==> src/rtl/dbus_lsu_master.sv <==
// Load/store initiator for the core data bus: single outstanding access,
// read-modify-write for sub-word stores, sign/zero-extended loads, per-phase timeout.
package dbus_lsu_pkg;
  localparam int XLEN = 32;

  typedef struct packed {
    logic [XLEN-1:0] addr;
    logic [XLEN-1:0] w_data;
    logic            w_en;
    logic            req;
  } type_dbus2peri_s;

  typedef struct packed {
    logic [XLEN-1:0] r_data;
    logic            ack;
  } type_peri2dbus_s;
endpackage

module dbus_lsu_master
  import dbus_lsu_pkg::*;
#(
  parameter logic [31:0] DMEM_BASE      = 32'h0000_0000,
  parameter logic [31:0] DMEM_BYTES     = 32'h0001_0000,
  parameter int          TIMEOUT_CYCLES = 16
) (
  input  logic            clk,
  input  logic            rst,
  input  logic            lsu_req_i,
  input  logic            lsu_we_i,
  input  logic [1:0]      lsu_size_i,
  input  logic            lsu_unsigned_i,
  input  logic [XLEN-1:0] lsu_addr_i,
  input  logic [XLEN-1:0] lsu_wdata_i,
  output logic            lsu_busy_o,
  output logic            lsu_done_o,
  output logic [1:0]      lsu_err_o,
  output logic [XLEN-1:0] lsu_rdata_o,
  output logic            dmem_sel_o,
  output type_dbus2peri_s dbus_o,
  input  type_peri2dbus_s dbus_i
);

  localparam int CNT_W = $clog2(TIMEOUT_CYCLES + 1);

  typedef enum logic [1:0] {IDLE = 2'd0, RD = 2'd1, WR = 2'd2, RESP = 2'd3} state_t;

  state_t            state_r, state_s;
  logic [XLEN-1:0]   addr_r, wdata_r, wr_word_r, rdata_r;
  logic [1:0]        size_r, err_r, acc_err_s;
  logic              we_r, uns_r;
  logic [CNT_W-1:0]  cnt_r;
  logic              timeout_s;
  logic [32:0]       win_end_s;

  // Insert the right-aligned store data into its lane of the read word.
  function automatic logic [31:0] merge_store(input logic [31:0] word, input logic [31:0] wd,
                                              input logic [1:0] size, input logic [1:0] lane);
    logic [31:0] res;
    res = word;
    case (size)
      2'b00:   res[{lane, 3'b000} +: 8]        = wd[7:0];
      2'b01:   res[{lane[1], 4'b0000} +: 16]   = wd[15:0];
      default: res = wd;
    endcase
    return res;
  endfunction

  // Pick the addressed lane and extend it to a full word.
  function automatic logic [31:0] extract_load(input logic [31:0] word, input logic [1:0] size,
                                               input logic [1:0] lane, input logic uns);
    logic [7:0]  b;
    logic [15:0] h;
    logic [31:0] res;
    b = word[{lane, 3'b000} +: 8];
    h = word[{lane[1], 4'b0000} +: 16];
    case (size)
      2'b00:   res = uns ? {24'h00_0000, b} : {{24{b[7]}}, b};
      2'b01:   res = uns ? {16'h0000, h} : {{16{h[15]}}, h};
      default: res = word;
    endcase
    return res;
  endfunction

  assign timeout_s = (cnt_r == CNT_W'(TIMEOUT_CYCLES - 1));
  assign win_end_s = {1'b0, DMEM_BASE} + {1'b0, DMEM_BYTES};

  // Request classification: misalignment takes precedence over range.
  always_comb begin
    acc_err_s = 2'b00;
    if ((lsu_size_i == 2'b11) ||
        (lsu_size_i == 2'b01 && lsu_addr_i[0]) ||
        (lsu_size_i == 2'b10 && lsu_addr_i[1:0] != 2'b00)) begin
      acc_err_s = 2'b01;
    end else if (({1'b0, lsu_addr_i} < {1'b0, DMEM_BASE}) || ({1'b0, lsu_addr_i} >= win_end_s)) begin
      acc_err_s = 2'b10;
    end else begin
      acc_err_s = 2'b00;
    end
  end

  // State register.
  always_ff @(posedge clk) begin
    if (rst) state_r <= IDLE;
    else     state_r <= state_s;
  end

  // Next-state logic; ack outside RD/WR is ignored.
  always_comb begin
    state_s = state_r;
    case (state_r)
      IDLE: begin
        if (!lsu_req_i)                                state_s = IDLE;
        else if (acc_err_s != 2'b00)                   state_s = RESP;
        else if (lsu_we_i && lsu_size_i == 2'b10)      state_s = WR;
        else                                           state_s = RD;
      end
      RD: begin
        if (dbus_i.ack)      state_s = we_r ? WR : RESP;
        else if (timeout_s)  state_s = RESP;
        else                 state_s = RD;
      end
      WR: begin
        if (dbus_i.ack || timeout_s) state_s = RESP;
        else                         state_s = WR;
      end
      RESP:    state_s = IDLE;
      default: state_s = IDLE;
    endcase
  end

  // Access context, write word, response data and timeout counter.
  always_ff @(posedge clk) begin
    if (rst) begin
      addr_r    <= 32'h0000_0000;
      wdata_r   <= 32'h0000_0000;
      wr_word_r <= 32'h0000_0000;
      rdata_r   <= 32'h0000_0000;
      size_r    <= 2'b00;
      err_r     <= 2'b00;
      we_r      <= 1'b0;
      uns_r     <= 1'b0;
      cnt_r     <= '0;
    end else begin
      case (state_r)
        IDLE: begin
          if (lsu_req_i) begin
            addr_r    <= lsu_addr_i;
            wdata_r   <= lsu_wdata_i;
            wr_word_r <= lsu_wdata_i;
            size_r    <= lsu_size_i;
            we_r      <= lsu_we_i;
            uns_r     <= lsu_unsigned_i;
            err_r     <= acc_err_s;
            rdata_r   <= 32'h0000_0000;
            cnt_r     <= '0;
          end
        end
        RD: begin
          if (dbus_i.ack) begin
            cnt_r <= '0;
            if (we_r) wr_word_r <= merge_store(dbus_i.r_data, wdata_r, size_r, addr_r[1:0]);
            else      rdata_r   <= extract_load(dbus_i.r_data, size_r, addr_r[1:0], uns_r);
          end else if (timeout_s) begin
            err_r <= 2'b11;
          end else begin
            cnt_r <= cnt_r + CNT_W'(1);
          end
        end
        WR: begin
          if (dbus_i.ack)     cnt_r <= '0;
          else if (timeout_s) err_r <= 2'b11;
          else                cnt_r <= cnt_r + CNT_W'(1);
        end
        default: cnt_r <= '0;
      endcase
    end
  end

  // Bus outputs decode from the registered state so they drop on the edge after ack.
  always_comb begin
    dbus_o        = '0;
    dbus_o.req    = (state_r == RD) || (state_r == WR);
    dbus_o.w_en   = (state_r == WR);
    if (dbus_o.req) dbus_o.addr = (addr_r - DMEM_BASE) >> 2;
    else            dbus_o.addr = 32'h0000_0000;
    if (dbus_o.w_en) dbus_o.w_data = wr_word_r;
    else             dbus_o.w_data = 32'h0000_0000;
  end

  assign dmem_sel_o  = dbus_o.req;
  assign lsu_busy_o  = (state_r != IDLE);
  assign lsu_done_o  = (state_r == RESP);
  assign lsu_err_o   = err_r;
  assign lsu_rdata_o = rdata_r;

endmodule

==> config.mk <==
export PLATFORM = asap7
export DESIGN_NAME = dbus_lsu_master
export DESIGN_NICKNAME = d
export VERILOG_FILES = /design/src/rtl/dbus_lsu_master.sv
export SDC_FILE = /design/constraint.sdc
export NUM_CORES = 1
export LEC_CHECK = 0
export BUFFER_PORTS_ARGS = -buffer_cell BUFx2_ASAP7_75t_R
export CAP_MARGIN = 10
export CELL_PAD_IN_SITES_DETAIL_PLACEMENT = 1
export CELL_PAD_IN_SITES_GLOBAL_PLACEMENT = 2
export CORE_MARGIN = 0.75
export CORE_UTILIZATION = 38
export CORNER = WC
export DETAILED_ROUTE_END_ITERATION = 8
export PLACE_DENSITY_LB_ADDON = 0.1
export RECOVER_POWER = 100
export SYNTH_ARGS = -nofsm -noshare
export SYNTH_HDL_FRONTEND = slang
export SYNTH_SLANG_ARGS = --single-unit
==> constraint.sdc <==
# times in ps, capacitances in fF
create_clock -name clk -period 1167 [get_ports clk]
set_input_delay 58.35 -clock clk [delete_from_list [all_inputs] [get_ports clk]]
set_output_delay 58.35 -clock clk [all_outputs]
set_load 1 [all_outputs]
==> out/metrics.yaml, run 1 <==
status: "finished with violations"
cts_max_level: 4
cp_slowest_cell: "DFFHQNx1"
p_switching_mw: 0.1199
wl_m4_um: 220
dieArea_um2: 392.5
finalWirelength_um: 3389
syn2layout_area_growth_pct: 13.17
die_w_um: 19.81
crit_fanout: 31
critPathArrivalTime_ps: 814
firstDrtPassIters: 4
worst_pin_slew_ps: 398.0
synth_cell_types: 36
drtIter0Drc: 276
drc: 0
drive_gt1_share_pct: 44.05
m3_length_um: 1622
grt_usage_pct: 10.37
cts_tree: "done"
clockBufferDepth: 2
coreArea_um2: 330.2
p_seq_share_pct: 37.2
synth_seq_area_share_pct: 32.27
clk_pin_slew_ps: 24
setup_ws_ps: 294.3
fin_skew_ps: 9.136
period_needed_ps: 872.7
layout_worst_path_cycle_share_pct: 74.78
switching_share_pct: 30.83
cts_root_buf: "BUFx4"
antenna_cells: 0
power_leakage_nw: 1797
synth_cells: 1060
fp-row-count: 67
grt_pass1_wl_um: 5084
path_class: "reg2out"
layout.nets: 1293
ant_nets: 0
clk_latency_ps: 126
max_freq_ghz: 1.146
maxCapViolations: 0
numPortBuffers: 204
path_cells: "INVx1 -> NAND2x2 -> NOR2x1 -> BUFx2"
routedLengthm2_um: 1444
final_util_pct: 43.67
routedWlPerCell_um: 2.539
cts.sinks: 141
cpPeakStageDelay_ps: 235
p_int_mw: 0.2672
viasPerCell: 7.563
ys_async_sr_fraction_pct: 0
max-vdd-ir-drop_uv: 780.5
critPathLaunchType: "register"
ys.flop_type: "DFFHQNx1"
pre_cts_ws_ps: 531.0
violations: "max-slew violations"
synth.avg_cell_area_um2: 0.1202
initial_core_util_pct: 38.59
pwr-share-comb_pct: 29.6
hold_violations: 0
crit_path_end_kind: "output pin"
post_cts_resized: 0
ys_ff_latch: 141
worstPathRequired_ps: 1109
slew_viol_final: 93
rrSetupSlack_ps: 367
io_pins: 207
hold_path.class: "in2reg"
grt_max_degree: 69
routabilityCongestion: 0.5590
vias: 10097
syn_area_um2: 127.4
grt_pass1_vias: 9470
yosys_warnings: 1
dieHeight_um: 19.81
power_density_nw_per_um2: 2697
finalSetupViolCount: 0
power.clock.fraction_pct: 33.2
relSlewSlack_pct: -24.36
hpwl_um: 2430
cts_buffers: 17
overflow: 0
postCtsSetupBuffers: 0
rsz0062_at_grt: "no"
setup_tns_ps: 0
-- critical path, delay by kind of cell, from the launching register on --
| family | cells | cell delay, ps |
|---|---|---|
| buffers and inverters | 2 | 216 |
| AND/OR/NAND/NOR | 2 | 214 |
| flip-flops | 1 | 235 |
-- cells by family after synthesis --
logic type	share of synthesized area [%]
AND/OR/NAND/NOR	20.70
other	0.03433
buffers and inverters	13.95
XOR/XNOR	0.1259
flip-flops	32.27
AO/OA/AOI/OAI	32.92
-- power by group through the flow --
stage	sequential, mW	clock (mW)	combinational, mW
5_1_grt	0.146	0.134	0.122
3_3_place_gp	0.149	0	0.111
4_1_cts	0.145	0.131	0.115
6_report	0.145	0.129	0.115
2_1_floorplan	0.145	0	0.105
3_5_place_dp	0.149	0	0.112
-- final cells by class --
class | instances | area (um2)
Clock buffer | 27 | 5.759
Clock inverter | 4 | 0.3353
Fill cell | 2243 | 186.0
Inverter | 77 | 3.485
Multi-Input combinational cell | 661 | 68.37
Sequential cell | 141 | 41.13
Tap cell | 134 | 3.907
Tie cell | 2 | 0.08748
Timing Repair Buffer | 289 | 21.13
-- layer usage --
layer  vias to the layer above  part of all wire (%)  track usage [%]
M1                        3891                     -                -
M2                        5616                    43            24.79
M3                         469                    48            20.61
M4                         121                   6.5            2.751
M5                           0                   3.0            2.302
M6                           0                     0                0
M7                           -                     0                0
-- sequential cells by signal, indices dropped and copies added, names as in the netlist --
register,cells
addr_r,32
lsu_rdata_o,32
lsu_err_o,2
state_r,2
wr_word_r,32
cnt_r,5
uns_r,1
size_r,2
wdata_r,32
we_r,1
-- cells in the mapped netlist, types with 5 or more instances --
cell	number	area share (%)
AND2x2	14	0.96
AND3x1	34	2.3
AO21x1	71	4.9
AO221x1	33	3.8
AO32x1	19	1.7
AOI21x1	41	3.8
AOI221x1	8	1.3
BUFx2	144	8.2
BUFx3	26	1.8
BUFx6f	8	0.92
DFFHQNx1	141	32
INVx1	74	2.5
NAND2x1	91	6.2
NOR2x1	77	5.3
OA211x2	111	10
OA21x2	48	3.8
OAI21x1	19	1.7
OAI22x1	9	1.0
OR2x2	23	1.6
OR3x1	44	3.0
OR4x1	5	0.40
-- timing repair --
| item | in CTS | in global routing |
|---|---|---|
| hold buffers | 68 | 5 |
| endpoints found under the hold margin | 89 | 5 |
| endpoints found under the setup margin | 0 | 0 |
-- path summary, 6_finish.rpt --
path	start	depth (start not counted)	end
setup / recovery	state_r[1]	4	dbus_o[6]
hold / removal	lsu_wdata_i[18]	4	wr_word_r[18]
setup reg to reg	state_r[1]	4	wdata_r[18]
hold reg to reg	cnt_r[2]	1	cnt_r[2]
-- cell usage in the layout (no fill, tap or decap), types with 23 or more instances in the layout --
master / synthesis / layout
AND3x1: 34 / 34
OR2x2: 23 / 23
INVx1: 74 / 73
OA211x2: 111 / 111
AO221x1: 33 / 33
OA21x2: 48 / 48
NAND2x1: 91 / 92
AO21x1: 71 / 71
BUFx2: 144 / 287
OR3x1: 44 / 44
AOI21x1: 41 / 41
NOR2x1: 77 / 78
DFFHQNx1: 141 / 140
-- through the flow --
step / area, um2 / cells / power, mW / hold slack, ps
6_report: 144.2 / 1335 / 0.3888 / 4.088
4_1_cts: 144.0 / 1330 / 0.3907 / 0.2754
3_3_place_gp: 133.0 / 1231 / 0.2600 / 86.27
2_1_floorplan: 127.5 / 1061 / 0.2492 / 77.99
5_1_grt: 144.2 / 1335 / 0.4017 / 0.007369
3_5_place_dp: 133.0 / 1231 / 0.2602 / 86.54
No activity file was read; power rests on OpenSTA's default activity.
==> run 2: changes to the inputs <==
CORE_UTILIZATION = 35   (was 38)
clock period = 870 ps   (was 1167 ps; I/O delays follow)
==> run 2 against run 1 <==
Effect of this change: the run now ends clean; worst setup slack lost 150 ps; clock skew shrank 1.7 ps; sequential share of layout area shrank 1.3 points; utilization shrank 1.7 points; largest power group unchanged; largest cell class unchanged; worst hold slack gained 2.2 ps; critical endpoint is now dbus_o[1]; combinational power grew 40%; non-clock buffer count grew 95; design area grew 4.8%.
==> out/metrics.yaml, run 2 (synthesis gave the netlist of run 1 again) <==
crit_cells: 4  # unchanged
rsz0062_at_grt: "no"
cts_tree: "done"
cp_slowest_cell: "DFFHQNx2"
layout_worst_path_cycle_share_pct: 83.88
finalWirelength_um: 3613  # +6.6%
dieArea_um2: 423.5  # +7.9%
power_density_nw_per_um2: 3457  # +28%
dieHeight_um: 20.58  # +3.9%
worstPathRequired_ps: 827  # -282 ps
crit_family: "buffers and inverters"
vias: 10450  # +3.5%
syn2layout_area_growth_pct: 18.58
clockBufferDepth: 2  # unchanged
status: "completed"
fin_skew_ps: 7.416  # -1.720 ps
fillers: 2438  # +8.7%
numPortBuffers: 204  # unchanged
drtIter0Drc: 285  # +3.3%
max-vdd-ir-drop_uv: 1201  # +54%
hpwl_um: 2500  # +2.9%
viasPerCell: 7.277  # -3.8%
holdWs_ps: 6.328  # +2.240 ps
grt_usage_pct: 10.19  # -0.17 points
fp-row-count: 70  # +4.5%
grt_pass1_wl_um: 5478  # +7.7%
rr_worst_depth: 4  # unchanged
placed_cell_area_um2: 133.1  # +0.13%
finalSetupViolCount: 0  # unchanged
layout.nets: 1388  # +7.3%
grt_pass1_vias: 10081  # +6.5%
power_leakage_nw: 1888  # +5.0%
clk_latency_ps: 127  # about the same
power_mw: 0.5223  # +34%
max_freq_ghz: 1.370
initial_core_util_pct: 35.37  # -3.2 points
crit_path_end_kind: "output pin"
relSlewSlack_pct: 5.420  # +30 points
layout_commonest_cell: "BUFx2"
drc: 0  # unchanged
critPathArrivalTime_ps: 686  # -128 ps
cts_max_level: 4  # unchanged
routabilityCongestion: 0.5458  # -2.4%
clk_pin_slew_ps: 23  # about the same
maxCapViolations: 0  # unchanged
final_area_um2: 151.1  # +4.8%
cts_buffers: 17  # unchanged
setup_tns_ps: 0  # unchanged
path_class: "reg2out"
die_w_um: 20.58  # +3.9%
ant_nets: 0  # unchanged
period_needed_ps: 729.7
multi_input_area_um2: 68.37  # unchanged
routedWlPerCell_um: 2.516  # -0.89%
path_cells: "INVx1 -> NAND2x2 -> INVx1 -> BUFx2"
ff_latch_area_um2: 41.14  # about the same
grt_max_degree: 79  # +14%
cp_common_cell: "INVx1"
final_cell_mix: "382 x BUFx2, 139 x DFFHQNx1, 111 x OA211x2"
critical_path_buf_inv_count: 3  # +1
cts_root_buf: "BUFx4"
hold_violations: 0  # unchanged
antenna_cells: 0  # unchanged
min_path_cells: 5  # +1
io_pins: 207  # unchanged
overflow: 0  # unchanged
hold_path.class: "in2reg"
crit_fanout: 31  # unchanged
drive_gt1_share_pct: 48.23  # +4.2 points
postCtsSetupBuffers: 0  # unchanged
coreArea_um2: 360.3  # +9.1%
cts.sinks: 141  # unchanged
slew_viol_final: 0  # -100%
firstDrtPassIters: 4  # unchanged
final_util_pct: 41.94  # -1.7 points
worst_pin_slew_ps: 302.7  # -95.31 ps
cpPeakStageDelay_ps: 169  # -66 ps
critPathLaunchType: "register"
[run 2: layout make-up]
| class | instances | share of cell area, % |
|---|---|---|
| Clock inverter | 5 | 0.2702 |
| Clock buffer | 26 | 3.609 |
| Tie cell | 2 | 0.05790 |
| Timing Repair Buffer | 384 | 18.58 |
| Sequential cell | 141 | 27.23 |
| Inverter | 77 | 2.306 |
| Multi-Input combinational cell | 661 | 45.25 |
| Tap cell | 140 | 2.702 |
[run 2: path summary, 6_finish.rpt]
check / from / to / slack (ps)
setup / recovery: state_r[1] / dbus_o[1] / 140
hold / removal: lsu_wdata_i[27] / wr_word_r[27] / 6
setup reg to reg: state_r[1] / wdata_r[22] / 158
hold reg to reg: wr_word_r[17] / wr_word_r[17] / 95
[run 2: worst min-delay path, delay by kind of cell]
| kind | cells | cell delay, ps |
|---|---|---|
| buffers and inverters | 2 | 51 |
| and+or+nand+nor | 2 | 43 |
| AOI/OAI and AO/OA | 1 | 15 |
[run 2: metrics by stage]
stage | setup slack (ps) | instances
finish | 140.3 | 1436
CTS | 111.3 | 1433
floorplan | 476.7 | 1061
global route | 92.23 | 1436
global placement | 234.8 | 1236
detailed placement | 230.6 | 1236
[run 2: timing repair]
action | 4_1_cts | 5_1_grt
hold buffers | 166 | 3
gates resized for setup | 0 | 0
hold endpoints to repair | 113 | 5
[run 2: report_power, final]
group	internal [mW]	switching (mW)	total, mW
Sequential	0.178	0.0157	0.194
Clock	0.105	0.0621	0.167
Combinational	0.0752	0.0847	0.161
[run 2: routing by layer]
layer	global-route usage (%)	wire (um)	vias to the layer above
M1	-	-	4081
M2	23.28	1497	5721
M3	21.11	1797	521
M4	2.877	234	127
M5	2.075	83	0
M6	0	0	0
M7	0	0	-
